### src/rtl/btb_pkg.sv
// Shared op codes, controller states and a priority-encoder helper for the BTB array.
package btb_pkg;

  // Op codes on the shared entry bus; the entry slices decode the same values.
  localparam logic [2:0] OP_IDLE       = 3'b000;
  localparam logic [2:0] OP_CLEAR      = 3'b001;
  localparam logic [2:0] OP_LOOKUP     = 3'b100;
  localparam logic [2:0] OP_VERIFY_FT  = 3'b010;
  localparam logic [2:0] OP_VERIFY_TGT = 3'b011;
  localparam logic [2:0] OP_INSERT_FT  = 3'b110;
  localparam logic [2:0] OP_INSERT_TGT = 3'b111;

  typedef enum logic [1:0] {
    S_IDLE   = 2'd0,
    S_CHECK  = 2'd1,
    S_UPDATE = 2'd2,
    S_CLEAR  = 2'd3
  } state_e;

  // Index of the lowest set bit; 0 when no bit is set (callers qualify with |vec).
  function automatic logic [3:0] lowest_idx(input logic [15:0] vec);
    logic [3:0] idx;
    idx = '0;
    for (int i = 15; i >= 0; i--) begin
      if (vec[i]) idx = 4'(i);
    end
    return idx;
  endfunction

endpackage

### src/rtl/btb_victim_sel.sv
// Victim selection: lowest empty entry first, otherwise a round-robin pointer.
module btb_victim_sel
  import btb_pkg::*;
#(
  parameter int unsigned ENTRIES = 4,
  parameter int unsigned IDX_W   = $clog2(ENTRIES)
) (
  input  logic               clk,
  input  logic               rst_n,
  input  logic [ENTRIES-1:0] i_empty,
  input  logic               i_adv,
  input  logic               i_clr,
  output logic [IDX_W-1:0]   o_victim,
  output logic               o_evict
);

  logic [IDX_W-1:0] r_rr;
  logic [15:0]      w_empty_ext;

  // Pick the lowest empty slot; fall back to the pointer only when every entry is valid.
  always_comb begin
    w_empty_ext = 16'(i_empty);
    o_evict     = ~|i_empty;
    o_victim    = o_evict ? r_rr : IDX_W'(lowest_idx(w_empty_ext));
  end

  // Pointer moves only on a real eviction; ENTRIES is a power of two so the add wraps.
  always_ff @(posedge clk or negedge rst_n) begin
    if (!rst_n) begin
      r_rr <= '0;
    end else if (i_clr) begin
      r_rr <= '0;
    end else if (i_adv) begin
      r_rr <= r_rr + 1'b1;
    end
  end

endmodule

### src/rtl/btb_ctrl.sv
// BTB array controller: fetch-time prediction plus verify/insert sequencing of resolutions.
module btb_ctrl
  import btb_pkg::*;
#(
  parameter int unsigned ENTRIES = 4,
  parameter int unsigned IDX_W   = $clog2(ENTRIES)
) (
  input  logic                  clk,
  input  logic                  rst_n,
  input  logic [15:0]           fetch_pc,
  output logic                  pred_valid,
  output logic                  pred_taken,
  output logic [15:0]           pred_target,
  input  logic                  res_valid,
  output logic                  res_ready,
  input  logic [15:0]           res_pc,
  input  logic                  res_taken,
  input  logic [15:0]           res_target,
  input  logic                  clr_req,
  output logic                  clr_done,
  output logic [15:0]           btb_pc,
  output logic [2:0]            btb_op,
  output logic [ENTRIES-1:0]    btb_en,
  output logic [11:0]           btb_in_pc,
  output logic [15:0]           btb_in_target,
  input  logic [ENTRIES-1:0]    ent_hit,
  input  logic [ENTRIES-1:0]    ent_pred,
  input  logic [ENTRIES-1:0]    ent_empty,
  input  logic [16*ENTRIES-1:0] ent_target
);

  state_e               r_state, w_state_d;
  logic [15:0]          r_res_pc, r_res_target;
  logic                 r_res_taken;
  logic                 r_hit, r_evict;
  logic [IDX_W-1:0]     r_hit_idx, r_victim;
  logic [2:0]           r_op, w_op_d;
  logic [ENTRIES-1:0]   r_en, w_en_d;
  logic [11:0]          r_in_pc;
  logic [15:0]          r_in_target;
  logic                 r_clr_done, w_clr_done_d;
  logic                 w_accept, w_start_clr, w_any_hit, w_rr_adv, w_rr_clr, w_evict;
  logic [IDX_W-1:0]     w_hit_idx, w_victim;
  logic [ENTRIES-1:0]   w_one;

  btb_victim_sel #(
    .ENTRIES (ENTRIES),
    .IDX_W   (IDX_W)
  ) u_victim_sel (
    .clk      (clk),
    .rst_n    (rst_n),
    .i_empty  (ent_empty),
    .i_adv    (w_rr_adv),
    .i_clr    (w_rr_clr),
    .o_victim (w_victim),
    .o_evict  (w_evict)
  );

  // Handshake and prediction qualifiers; both forced low while reset is held.
  always_comb begin
    res_ready   = rst_n & (r_state == S_IDLE) & ~clr_req;
    pred_valid  = rst_n & (r_state == S_IDLE);
    w_accept    = res_valid & res_ready;
    // r_clr_done masks the cycle where the requester is still seeing its done pulse.
    w_start_clr = (r_state == S_IDLE) & clr_req & ~r_clr_done;
  end

  // Lowest-index hit drives the prediction and the shared lookup PC mux.
  always_comb begin
    w_any_hit   = |ent_hit;
    w_hit_idx   = IDX_W'(lowest_idx(16'(ent_hit)));
    pred_taken  = w_any_hit & ent_pred[w_hit_idx];
    pred_target = w_any_hit ? ent_target[{w_hit_idx, 4'b0000} +: 16] : '0;
    btb_pc      = ((r_state == S_CHECK) || (r_state == S_UPDATE)) ? r_res_pc : fetch_pc;
  end

  // Next state and the op to launch on the coming rising edge.
  always_comb begin
    w_state_d    = r_state;
    w_op_d       = OP_LOOKUP;
    w_en_d       = '0;
    w_clr_done_d = 1'b0;
    w_rr_adv     = 1'b0;
    w_rr_clr     = 1'b0;
    w_one        = ENTRIES'(1);
    unique case (r_state)
      S_IDLE: begin
        if (w_start_clr)   w_state_d = S_CLEAR;
        else if (w_accept) w_state_d = S_CHECK;
      end
      S_CHECK: w_state_d = S_UPDATE;
      S_UPDATE: begin
        w_state_d = S_IDLE;
        if (r_hit) begin
          w_en_d = w_one << r_hit_idx;
          w_op_d = r_res_taken ? OP_VERIFY_TGT : OP_VERIFY_FT;
        end else if (r_res_taken) begin
          w_en_d   = w_one << r_victim;
          w_op_d   = OP_INSERT_TGT;
          w_rr_adv = r_evict;
        end else begin
          w_op_d = OP_IDLE;
        end
      end
      S_CLEAR: begin
        w_state_d    = S_IDLE;
        w_op_d       = OP_CLEAR;
        w_en_d       = '1;
        w_clr_done_d = 1'b1;
        w_rr_clr     = 1'b1;
      end
      default: w_state_d = S_IDLE;
    endcase
  end

  // State, accepted resolution and the hit/victim snapshot taken in S_CHECK.
  always_ff @(posedge clk or negedge rst_n) begin
    if (!rst_n) begin
      r_state      <= S_IDLE;
      r_res_pc     <= '0;
      r_res_taken  <= 1'b0;
      r_res_target <= '0;
      r_hit        <= 1'b0;
      r_hit_idx    <= '0;
      r_victim     <= '0;
      r_evict      <= 1'b0;
    end else begin
      r_state <= w_state_d;
      if (w_accept && !w_start_clr) begin
        r_res_pc     <= res_pc;
        r_res_taken  <= res_taken;
        r_res_target <= res_target;
      end
      if (r_state == S_CHECK) begin
        r_hit     <= w_any_hit;
        r_hit_idx <= w_hit_idx;
        r_victim  <= w_victim;
        r_evict   <= w_evict;
      end
    end
  end

  // Entry-facing outputs launch on the rising edge so entries see them stable at the fall.
  always_ff @(posedge clk or negedge rst_n) begin
    if (!rst_n) begin
      r_op        <= OP_IDLE;
      r_en        <= '0;
      r_clr_done  <= 1'b0;
      r_in_pc     <= '0;
      r_in_target <= '0;
    end else begin
      r_op        <= w_op_d;
      r_en        <= w_en_d;
      r_clr_done  <= w_clr_done_d;
      r_in_pc     <= {1'b0, r_res_pc[15:5]};
      r_in_target <= r_res_target;
    end
  end

  assign btb_op        = r_op;
  assign btb_en        = r_en;
  assign clr_done      = r_clr_done;
  assign btb_in_pc     = r_in_pc;
  assign btb_in_target = r_in_target;

endmodule

### config.mk
export PLATFORM = asap7
export DESIGN_NAME = btb_ctrl
export DESIGN_NICKNAME = d
export VERILOG_FILES = /design/src/rtl/btb_pkg.sv /design/src/rtl/btb_victim_sel.sv /design/src/rtl/btb_ctrl.sv
export SDC_FILE = /design/constraint.sdc
export NUM_CORES = 1
export LEC_CHECK = 0
export BUFFER_PORTS_ARGS = -buffer_cell BUFx2_ASAP7_75t_R
export CAP_MARGIN = 20
export CORE_ASPECT_RATIO = 0.7
export CORE_MARGIN = 1.5
export CORE_UTILIZATION = 53
export CORNER = TC
export DETAILED_ROUTE_END_ITERATION = 12
export GPL_TIMING_DRIVEN = 0
export PLACE_DENSITY = 0.94
export REMOVE_ABC_BUFFERS = 1
export SLEW_MARGIN = 20
export SYNTH_ARGS = -nofsm -noshare
export SYNTH_HDL_FRONTEND = slang
export SYNTH_SLANG_ARGS = --single-unit
export TNS_END_PERCENT = 50
### constraint.sdc
# times in ps, capacitances in fF
create_clock -name clk -period 518 [get_ports clk]
set_input_delay 25.9 -clock clk [delete_from_list [all_inputs] [get_ports clk]]
set_output_delay 25.9 -clock clk [all_outputs]
set_load 10 [all_outputs]
* Word-level counts from Yosys, hierarchy flattened
Cells that the tools add are included.
Operators by class: mux-type cells 29, bitwise gates (word level) 8, multipliers 0, magnitude comparators 1, shift-type cells 3, divide/modulo/power cells 0, equal/unequal tests 4, reduce and logical (&&, ||, !) cells 9, $add $sub $neg 1
Operators by type and width (count):
- variable part select 64 x 7 -> 16 bit | 1
- two-way mux 16 bit | 2
- two-way mux 2 bit | 13
- two-way mux 4 bit | 2
- case mux 4 bit (2 select lines) | 1
- OR reduction 4 bit | 2
- << shifter 1 x 2 -> 4 bit (first input constant) | 2
- AND 1 bit | 6
- two-way mux 1 bit | 6
- two-way mux 3 bit | 2
- case mux 2 bit (3 select lines) | 1
- case mux 3 bit (2 select lines) | 1
- == test 2 bit (second input constant) | 2
- less-than comparator 2 x 3 -> 1 bit (second input constant) | 1
- inequality test 3 bit (second input constant) | 1
- adder 2 x 1 -> 2 bit (second input constant) | 1
- binary-select mux 1 bit (select 2 bit) | 1
- == test 2 x 1 -> 1 bit (second input constant) | 1
- zero test 1 bit | 2
- zero test 2 bit | 1
- NOT 1 bit | 2
- nonzero test 2 bit | 1
- OR reduction 2 bit | 1
- logical AND 1 bit | 1
- logical OR 1 bit | 1
Word-level totals: RAM bits 0, bits of input ports 129, bits in latches 0, word-level logic and storage cells 69, memories 0, bits in read-only memories 0, register bits 78

* Longest topological paths before layout
Gate-level depths: netlist (run 1).
depth in word-level cells 7, mapped depth 5, mapped depth without buffers 4

* Modules after synthesis
A second synthesis (run 1) with hierarchy kept.
Unflattened totals: cells, all modules 435, area, all modules 60.347 µm²
Modules (own cells, without submodules):
- btb_ctrl | cells each 417, instances 1, area each 58.189 µm²
- btb_victim_sel | cells each 18, instances 1, area each 2.158 µm²

* Worst setup path after synthesis (run 1)
OpenSTA, ideal clock, no wires.
path type register to output, from register r_state[0], to output port btb_pc[11], path buffers 2, data arrival time 216.3 ps, cell stages (with the launch flop) 6, required time 492.1 ps, path slack 275.8 ps, path through DFFASRHQNx1 > BUFx5 > XOR2x2 > BUFx3 > NAND2x1 > OA21x2
On the way: longest elaborated chain between the ends 3, elaborated cells on any way between the ends 4, classes of those cells eq/ne: 2; mux: 1; reduce/logical: 1
Ends and longest elaborated chain:
- start, declared | line btb_ctrl.sv:32 | state_e r_state, w_state_d;
- start signal, assigned | line btb_ctrl.sv:128 | r_state <= w_state_d;
- == test 2 x 1 -> 1 bit / == test 2 bit (equally long branches) | line btb_ctrl.sv:74 | btb_pc = ((r_state == S_CHECK) || (r_state == S_UPDATE)) ? r_res_pc : fetch_pc;
- logical OR 1 bit * | line btb_ctrl.sv:74
- two-way mux 16 bit * | line btb_ctrl.sv:74
- end, declared | line btb_ctrl.sv:21 | output logic [15:0] btb_pc,
Every way passes the cells marked *; elsewhere a longest branch is shown, timed or not.

* Worst setup path in the final report (run 1)
from register r_state[1], to output port btb_pc[2]
Same word-level chain as after synthesis.

==> impl_metrics.env, run 1 <==
export IMPL_wl_mm=1.55
export IMPL_synth_main_ff_cell="DFFASRHQNx1"
export IMPL_grt_usage_pct=10.3
export IMPL_cts_sinks=78
export IMPL_status="completed"
export IMPL_grt_max_degree=68
export IMPL_nets=853
export IMPL_place_hpwl_mm=1.15
export IMPL_grt_pass1_wl_mm=2.35
export IMPL_synth_fa_ha_area_share_pct=0
export IMPL_m3_length_um=735
export IMPL_async_flop_share_pct=100
export IMPL_fin_crit_ps=398
export IMPL_place_gp_congestion=0.576
export IMPL_yosysSeqAreaShare_pct=51.9
export IMPL_synth_xor_area_share_pct=0.282
export IMPL_dr_wl_m4_um=239
export IMPL_synth_common_cells="DFFASRHQNx1 (78), INVx1 (78), NOR2x1 (34)"
export IMPL_route_detailed_drc=0
export IMPL_yosysWarnings=1
export IMPL_min_period_over_period_pct=76.9
export IMPL_wl_per_cell_um=1.96
export IMPL_htreeDepth=3
export IMPL_required_ps=492
export IMPL_cts_made_buffers=9
export IMPL_p_comb_share_pct=59.5
export IMPL_intPower_uw=562
export IMPL_finalHoldViolations=0
export IMPL_fin_worst_skew_ps=3.90
export IMPL_die_y_um=11.7
export IMPL_cts_buffer_depth=2
export IMPL_cts_tree="done"
export IMPL_ioPinCount=200
export IMPL_setup_violations=0
export IMPL_floorplan_rows=31
export IMPL_yosysTopAreaCellShare_pct=51.9
export IMPL_die_x_um=15.4
export IMPL_drtIter0Drc=146
export IMPL_cp_max_fo=32
export IMPL_hold_buffers=69
export IMPL_path_cells="XOR2x2 -> NAND2x1 -> OA21x2 -> BUFx2"
export IMPL_synth_compound_area_share_pct=21.4
export IMPL_root_buffer="BUFx4"
export IMPL_postCtsSetupBuffers=0
export IMPL_start_kind="register"
export IMPL_cap_violations=0
export IMPL_seq_power_share_pct=31.3
export IMPL_max_slew_margin_pct=39.7
export IMPL_syn_area_per_cell_um2=0.148
export IMPL_ys_types=31
export IMPL_initial_utilization_pct=55.0
export IMPL_crit_type="reg -> out"
export IMPL_peakVddDrop_v=0.00416
export IMPL_p_leak_nw=53.4
export IMPL_ys_ff_latch=78
export IMPL_via_per_inst=6.32
export IMPL_post_route_util_pct=78.8
export IMPL_io_buffers=198
export IMPL_worst_slew_pin_transition_ps=193
export IMPL_yosys_top_cells_area="DFFASRHQNx1 (52%), INVx1 (6.0%), NOR2x1 (5.2%)"
export IMPL_yosys_area_share_simple_pct=15.3
export IMPL_area_growth_pct=43.4
export IMPL_cts_resized=0
export IMPL_p_sw_share_pct=50.9
export IMPL_critical_path_max_stage_delay_ps=107
export IMPL_crit_path_top_delay_cell="DFFASRHQNx1"
export IMPL_power_density_mw_per_mm2=14000
export IMPL_grt_pass1_vias=4957
export IMPL_clkPwrFrac_pct=9.2
export IMPL_dp_slack_ps=195
export IMPL_clock_fmax_ghz=2.51
export IMPL_vias=5003
export IMPL_antenna_left=0
export IMPL_syn_area_um2=56.9
export IMPL_synth_comb_area_leader="compound AO/OA/AOI/OAI gates"
export IMPL_crit_path_end_kind="primary output"
export IMPL_rsz0062_at_grt="false"
export IMPL_cp_arrival_ps=373
export IMPL_first_pass_iters=4
export IMPL_yosys_area_top_type="DFFASRHQNx1"
export IMPL_fin_tns_setup_ps=0
export IMPL_highest_layer="M5"
export IMPL_drive_gt1_share_pct=49.2
export IMPL_setup_slack_ps=120
export IMPL_coreArea_um2=104
export IMPL_die_area_um2=180
export IMPL_finalMaxSlewViolations=0
export IMPL_overflow=0
export IMPL_antenna_cells=0
export IMPL_clock_latency_ps=63
export IMPL_clk_pin_slew_ps=26
export IMPL_hp_class="in -> reg"
export IMPL_drt_m2_wl_um=428
export IMPL_synthCells=384
export IMPL_p_sw_uw=582
[state kept, by name, summed over array words and instances (netlist names), 2 cells and up]
register,count
r_hit_idx,2
btb_in_target,16
r_res_target,16
r_state,2
btb_in_pc,11
r_victim,2
btb_en,4
u_victim_sel.r_rr,2
btb_op,3
r_res_pc,16
[final timing paths]
| kind | to | depth (start not counted) | slack (ps) | from |
|---|---|---|---|---|
| hold / removal | r_evict | 4 | 4 | ent_empty[1] |
| setup reg to reg | r_res_target[8] | 4 | 179 | r_state[1] |
| min in group asynchronous | r_res_target[15] | 4 | 5 | rst_n |
| hold reg to reg | btb_in_target[4] | 1 | 50 | r_res_target[4] |
| setup / recovery | btb_pc[2] | 4 | 120 | r_state[1] |
| max in group asynchronous | r_res_target[5] | 4 | 460 | rst_n |
[critical path: cells and delay by family, from the launching register on]
| family | cells | cell delay, ps |
|---|---|---|
| XOR/XNOR | 1 | 97 |
| AND/OR/NAND/NOR | 1 | 31 |
| buffers and inverters | 1 | 38 |
| flip-flops | 1 | 107 |
| AO/OA/AOI/OAI | 1 | 27 |
[cell type report]
class,count,area (um2)
clock inverters,6,0.758
fillers,447,21.9
inverters,79,3.50
flip-flops and latches,78,29.6
multi-input cells,203,21.0
repair buffers,274,20.5
well taps,62,1.81
tie cells,79,3.46
clock buffers,10,0.991
[power groups by stage]
| stage | registers, mW | clock network (mW) | logic [mW] |
|---|---|---|---|
| after floorplan | 0.355 | 0 | 0.530 |
| after global placement | 0.360 | 0 | 0.659 |
| after detailed placement | 0.364 | 0 | 0.667 |
| after CTS | 0.358 | 0.106 | 0.679 |
| after global routing | 0.364 | 0.111 | 0.701 |
| final | 0.358 | 0.106 | 0.680 |
[cells by family (layout without fill, tap and decap cells)]
group | Yosys count | after routing
compound gates | 107 | 107
buf+inv | 101 | 369
simple gates | 95 | 95
flops | 78 | 78
other cells | 2 | 79
xor+xnor | 1 | 1
[cells in the final DEF, fill, tap and decap left out, types with 2 or more instances in the layout]
master	synthesis	layout
AND2x2	6	6
AND3x1	21	21
AND3x4	2	2
AND4x1	3	3
AO21x1	9	9
AO21x2	29	29
AO221x1	17	17
AO22x1	17	17
AOI21x1	2	2
BUFx16f	0	2
BUFx2	9	272
BUFx4	0	9
DFFASRHQNx1	78	78
INVx1	78	78
INVx3	0	2
INVx4	1	3
NAND2x1	19	19
NOR2x1	34	34
OA211x2	4	4
OA21x2	25	25
OAI21x1	4	4
OR3x1	4	4
OR4x1	2	2
OR5x1	2	2
TIEHIx1	1	78
[stage by stage]
step	area [um2]	instances	total power, mW	hold slack (ps)
global route	81.6	791	1.18	1.67
CTS	81.2	786	1.14	0.264
detailed placement	74.5	701	1.03	36.4
floorplan	57.6	439	0.885	4.74
finish	81.6	791	1.14	4.10
global placement	73.8	699	1.02	50.5
[layer usage]
layer	track usage (%)	up-vias
M2	18.6	2542
M4	5.39	137
M7	0	-
M3	21.4	463
M6	0	0
M5	4.96	0
M1	-	1861
Power figures use the tool's default switching activity.
==> inputs of run 2 (changes only) <==
--- a/config.mk
+++ b/config.mk
@@ -9,11 +9,11 @@
 export CAP_MARGIN = 20
 export CORE_ASPECT_RATIO = 0.7
 export CORE_MARGIN = 1.5
-export CORE_UTILIZATION = 53
+export CORE_UTILIZATION = 49
 export CORNER = TC
 export DETAILED_ROUTE_END_ITERATION = 12
 export GPL_TIMING_DRIVEN = 0
-export PLACE_DENSITY = 0.94
+export PLACE_DENSITY = 0.88
 export REMOVE_ABC_BUFFERS = 1
 export SLEW_MARGIN = 20
 export SYNTH_ARGS = -nofsm -noshare
==> constraint.sdc (replaced) <==
# times in ps, capacitances in fF
create_clock -name clk -period 420 [get_ports clk]
set_input_delay 21 -clock clk [delete_from_list [all_inputs] [get_ports clk]]
set_output_delay 21 -clock clk [all_outputs]
set_load 10 [all_outputs]
==> impl_metrics.env, run 2 (synthesized netlist as in run 1, its figures left out) <==
export IMPL_status="completed"
export IMPL_post_route_util_pct=73.7
export IMPL_via_per_inst=6.16
export IMPL_whs_ps=2.81
export IMPL_grt_pass1_vias=5027
export IMPL_grt_max_degree=68
export IMPL_clock_latency_ps=64
export IMPL_drtIter0Drc=164
export IMPL_mostFrequentLayoutCells="BUFx2 (275), INVx1 (78), DFFASRHQNx1 (78), TIEHIx1 (78), NOR2x1 (34)"
export IMPL_final_common_cell="BUFx2"
export IMPL_fin_tns_setup_ps=0
export IMPL_place_gp_congestion=0.576
export IMPL_floorplan_rows=32
export IMPL_cp_arrival_ps=370
export IMPL_finalHoldViolations=0
export IMPL_nFillCells=517
export IMPL_htreeDepth=3
export IMPL_ioPinCount=200
export IMPL_root_buffer="BUFx4"
export IMPL_antenna_cells=0
export IMPL_finalMaxSlewViolations=0
export IMPL_p_leak_nw=54.0
export IMPL_grt_pass1_wl_mm=2.40
export IMPL_clock_fmax_ghz=2.56
export IMPL_die_x_um=15.9
export IMPL_fin_crit_ps=391
export IMPL_crit_type="reg -> out"
export IMPL_peakVddDrop_v=0.00486
export IMPL_cts_made_buffers=9
export IMPL_setup_slack_ps=29.1
export IMPL_cap_violations=0
export IMPL_cts_tree="done"
export IMPL_initial_utilization_pct=51.3
export IMPL_dp_slack_ps=95.7
export IMPL_overflow=0
export IMPL_first_pass_iters=3
export IMPL_vias=4902
export IMPL_required_ps=399
export IMPL_cp_max_fo=32
export IMPL_cts_resized=0
export IMPL_clk_pin_slew_ps=24
export IMPL_io_buffers=198
export IMPL_worst_slew_pin_transition_ps=225
export IMPL_crit_path_end_kind="primary output"
export IMPL_multi_input_area_um2=21.0
export IMPL_min_period_over_period_pct=93.1
export IMPL_placed_cells=703
export IMPL_die_y_um=12.0
export IMPL_setup_violations=0
export IMPL_rsz0062_at_grt="false"
export IMPL_cts_sinks=78
export IMPL_hp_class="in -> reg"
export IMPL_grt_usage_pct=9.69
export IMPL_route_detailed_drc=0
export IMPL_coreArea_um2=111
export IMPL_cts_buffer_depth=2
export IMPL_wl_per_cell_um=1.90
export IMPL_drive_gt1_share_pct=49.5
export IMPL_place_hpwl_mm=1.13
export IMPL_power_density_mw_per_mm2=17300
export IMPL_layout_cells_non_filler=796
export IMPL_antenna_left=0
export IMPL_start_kind="register"
export IMPL_fin_worst_skew_ps=3.60
export IMPL_die_area_um2=191
export IMPL_area_growth_pct=43.9
export IMPL_seqCellArea_um2=29.6
export IMPL_nets=857
export IMPL_max_slew_margin_pct=29.8
export IMPL_wl_mm=1.51
-- run 2: changes by cell type in the layout (fill, tap and decap cells not counted), sizes merged --
| cell | previous run | this run |
|---|---|---|
| BUF | 284 | 289 |
| CKINVDC | 1 | 0 |
| INV | 84 | 83 |
-- run 2: area by class of cell --
| class | instances | area share [%] |
|---|---|---|
| repair buffers | 278 | 25.4 |
| tie cells | 79 | 4.22 |
| well taps | 64 | 2.28 |
| clock inverters | 4 | 0.427 |
| flip-flops and latches | 78 | 36.1 |
| inverters | 79 | 4.27 |
| clock buffers | 11 | 1.62 |
| multi-input cells | 203 | 25.7 |
-- run 2: what timing repair did --
item / CTS / global route
endpoints found under the hold margin: 79 / 0
hold buffers: 78 / 0
setup buffers: 0 / 0
-- run 2: routing by layer --
| layer | up-vias | GRT usage, % | routed length [um] |
|---|---|---|---|
| M6 | 0 | 0 | 0 |
| M3 | 408 | 19.1 | 722 |
| M2 | 2491 | 18.7 | 439 |
| M1 | 1868 | - | - |
| M7 | - | 0 | 0 |
| M4 | 135 | 4.77 | 212 |
| M5 | 0 | 5.32 | 139 |
-- run 2: through the flow --
step           area, um2  power (mW)
6_report            81.9        1.42
5_1_grt             81.9        1.46
4_1_cts             81.9        1.42
3_5_place_dp        74.5        1.27
3_3_place_gp        73.9        1.26
2_1_floorplan       57.6        1.09
-- run 2: critical path: stages (launching register included) --
cell and delay, ps:
DFFASRHQNx1 105, XOR2x2 94, NAND2x1 32, OA21x2 26, BUFx2 38
-- run 2: where the power goes --
part / switching [mW] / total, mW / internal (mW)
clock: 0.0763 / 0.139 / 0.0631
sequential: 0.0783 / 0.443 / 0.365
combinational: 0.557 / 0.838 / 0.281
total: 0.711 / 1.42 / 0.709
-- run 2: final timing paths --
path                            startpoint          endpoint  slack (ps)  depth (start not counted)
min                           ent_empty[1]       r_victim[0]           3                          3
max                             r_state[1]        btb_pc[10]          29                          4
max reg2reg                     r_state[1]  r_res_target[15]          72                          4
min in group asynchronous            rst_n  r_res_target[10]          12                          5
min reg2reg                r_res_target[0]  btb_in_target[0]          50                          1
max in group asynchronous            rst_n           r_evict         294                          7
==> inputs of run 3 (changes only) <==
--- a/config.mk
+++ b/config.mk
@@ -5,15 +5,16 @@
 export SDC_FILE = /design/constraint.sdc
 export NUM_CORES = 1
 export LEC_CHECK = 0
+export ABC_AREA = 1
 export BUFFER_PORTS_ARGS = -buffer_cell BUFx2_ASAP7_75t_R
 export CAP_MARGIN = 20
 export CORE_ASPECT_RATIO = 0.7
 export CORE_MARGIN = 1.5
-export CORE_UTILIZATION = 49
+export CORE_UTILIZATION = 52
 export CORNER = TC
 export DETAILED_ROUTE_END_ITERATION = 12
 export GPL_TIMING_DRIVEN = 0
-export PLACE_DENSITY = 0.88
+export PLACE_DENSITY = 0.89
 export REMOVE_ABC_BUFFERS = 1
 export SLEW_MARGIN = 20
 export SYNTH_ARGS = -nofsm -noshare
==> impl_metrics.env, run 3 <==
export IMPL_synthCells=544
export IMPL_floorplan_rows=35
export IMPL_ioPinCount=200
export IMPL_worst_slew_pin_transition_ps=214
export IMPL_syn_area_um2=71.7
export IMPL_place_hpwl_mm=1.39
export IMPL_die_x_um=17.0
export IMPL_synth_main_ff_cell="DFFASRHQNx1"
export IMPL_yosys_area_top_type="DFFASRHQNx1"
export IMPL_clk_pin_slew_ps=24
export IMPL_layout_cells_non_filler=959
export IMPL_min_period_over_period_pct=93.3
export IMPL_synth_comb_area_leader="compound AO/OA/AOI/OAI gates"
export IMPL_synth_fa_ha_area_share_pct=0
export IMPL_cts_sinks=78
export IMPL_mostFrequentLayoutCells="BUFx2 (271), INVx1 (147), DFFASRHQNx1 (78), TIEHIx1 (78), OAI21x1 (71)"
export IMPL_nets=1013
export IMPL_place_gp_congestion=0.577
export IMPL_die_area_um2=218
export IMPL_yosysMostFrequentCell="INVx1"
export IMPL_fin_crit_ps=392
export IMPL_crit_path_end_kind="primary output"
export IMPL_synth_xor_area_share_pct=0.224
export IMPL_finalMaxSlewViolations=0
export IMPL_crit_type="reg -> out"
export IMPL_vias=5924
export IMPL_die_y_um=12.8
export IMPL_yosysTopAreaCellShare_pct=41.2
export IMPL_clock_fmax_ghz=2.55
export IMPL_final_common_cell="BUFx2"
export IMPL_placed_cells=864
export IMPL_finalHoldViolations=0
export IMPL_grt_usage_pct=10.4
export IMPL_drive_gt1_share_pct=36.8
export IMPL_highest_layer="M5"
export IMPL_setup_violations=0
export IMPL_m3_length_um=997
export IMPL_ys_ff_latch=78
export IMPL_overflow=0
export IMPL_yosys_top_cells_area="DFFASRHQNx1 (41%), OAI21x1 (12%), INVx1 (9.0%)"
export IMPL_fin_worst_skew_ps=3.53
export IMPL_async_flop_share_pct=100
export IMPL_hp_class="in -> reg"
export IMPL_yosysWarnings=1
export IMPL_grt_pass1_vias=6036
export IMPL_seqCellArea_um2=29.6
export IMPL_root_buffer="BUFx4"
export IMPL_cts_tree="done"
export IMPL_grt_max_degree=68
export IMPL_htreeDepth=3
export IMPL_drt_m2_wl_um=529
export IMPL_wl_mm=1.87
export IMPL_wl_per_cell_um=1.95
export IMPL_synth_compound_area_share_pct=24.7
export IMPL_cap_violations=0
export IMPL_via_per_inst=6.18
export IMPL_area_growth_pct=35.3
export IMPL_clock_latency_ps=63
export IMPL_route_detailed_drc=0
export IMPL_yosysSeqAreaShare_pct=41.2
export IMPL_start_kind="register"
export IMPL_syn_area_per_cell_um2=0.132
export IMPL_cp_arrival_ps=371
export IMPL_cp_max_fo=21
export IMPL_io_buffers=198
export IMPL_antenna_cells=0
export IMPL_synth_common_cells="INVx1 (147), DFFASRHQNx1 (78), OAI21x1 (71)"
export IMPL_status="completed"
export IMPL_initial_utilization_pct=54.2
export IMPL_ys_types=29
export IMPL_rsz0062_at_grt="false"
export IMPL_cts_buffer_depth=2
export IMPL_antenna_left=0
export IMPL_max_slew_margin_pct=33.2
export IMPL_dr_wl_m4_um=174
export IMPL_required_ps=399
export IMPL_yosys_area_share_simple_pct=18.8
export IMPL_nFillCells=593
export IMPL_grt_pass1_wl_mm=2.90
export IMPL_cts_made_buffers=9
export IMPL_p_total_mw=1.36
export IMPL_peakVddDrop_v=0.00420
export IMPL_first_pass_iters=4
export IMPL_p_leak_nw=64.9
export IMPL_multi_input_area_um2=31.5
export IMPL_coreArea_um2=132
export IMPL_drtIter0Drc=98
export IMPL_power_density_mw_per_mm2=14000
[run 3: cell types whose count changed in the layout (fill, tap and decap cells not counted), moves of 15 or more]
cell     delta
INVx1      +69
OAI21x1    +67
AOI21x1    +52
NOR3x1     +34
AO21x2     -29
NAND2x1    +23
NOR2x1     -20
AO221x1    -17
AO22x1     -17
OA21x2     -15
[run 3: worst max-delay path: stages, from the launching register on]
cell	delay (ps)
DFFASRHQNx1	76
BUFx3	31
NAND2x2	46
NAND2x2	49
NAND2x1	27
OA21x2	25
BUFx2	38
[run 3: final timing paths]
kind / startpoint / endpoint / slack (ps) / depth (start not counted)
setup / recovery: r_state[1] / btb_pc[4] / 28 / 6
min in group asynchronous: rst_n / r_res_target[12] / 9 / 5
max in group asynchronous: rst_n / r_res_target[1] / 308 / 7
hold / removal: ent_empty[2] / r_evict / 2 / 4
hold reg to reg: r_res_target[2] / btb_in_target[2] / 53 / 1
setup reg to reg: r_state[1] / r_res_pc[3] / 69 / 7
[run 3: metal layers]
metal	vias to the layer above	track usage (%)
M7	-	0
M6	0	0
M5	0	4.98
M4	188	3.71
M3	448	23.3
M2	3021	18.6
M1	2267	-
[run 3: logic make-up (layout without fill, tap and decap cells)]
logic type | after synthesis | count (layout)
buffers and inverters | 184 | 452
AND/OR/NAND/NOR | 121 | 121
other | 2 | 79
flip-flops | 78 | 78
AO/OA/AOI/OAI | 158 | 158
XOR/XNOR | 1 | 1
[run 3: area by class of cell]
class	count	area share [%]
Multi-Input combinational cell	280	32.5
Sequential cell	78	30.5
Timing Repair Buffer	286	22.6
Inverter	150	6.87
Tie cell	79	3.56
Tap cell	70	2.10
Clock buffer	12	1.52
Clock inverter	4	0.346
[run 3: per-stage QoR]
step | hold WS (ps) | area [um2] | TNS, ps | util [%] | setup WS, ps
2_1_floorplan | -0.163 | 71.0 | 0 | - | 72.8
3_3_place_gp | 46.3 | 87.5 | -75.7 | 66.2 | -4.95
3_5_place_dp | 15.7 | 89.1 | -58.2 | 67.4 | -13.2
4_1_cts | 0.254 | 96.8 | 0 | 73.2 | 6.21
5_1_grt | 0.890 | 97.0 | 0 | 73.4 | 17.4
6_report | 1.97 | 97.0 | 0 | 73.4 | 28.2
[run 3: repair_timing]
item                       CTS  global route
setup buffers                2             2
hold buffers                75             0
pin swaps                    1             0
hold endpoints to repair    78             0
setup endpoints to repair   19            33
gates resized for setup      4             1
[run 3: where the power goes]
part / internal [mW] / leakage, nW / switching (mW)
Clock: 0.0688 / 2.24 / 0.0782
Combinational: 0.230 / 49.4 / 0.552
Sequential: 0.361 / 13.2 / 0.0654
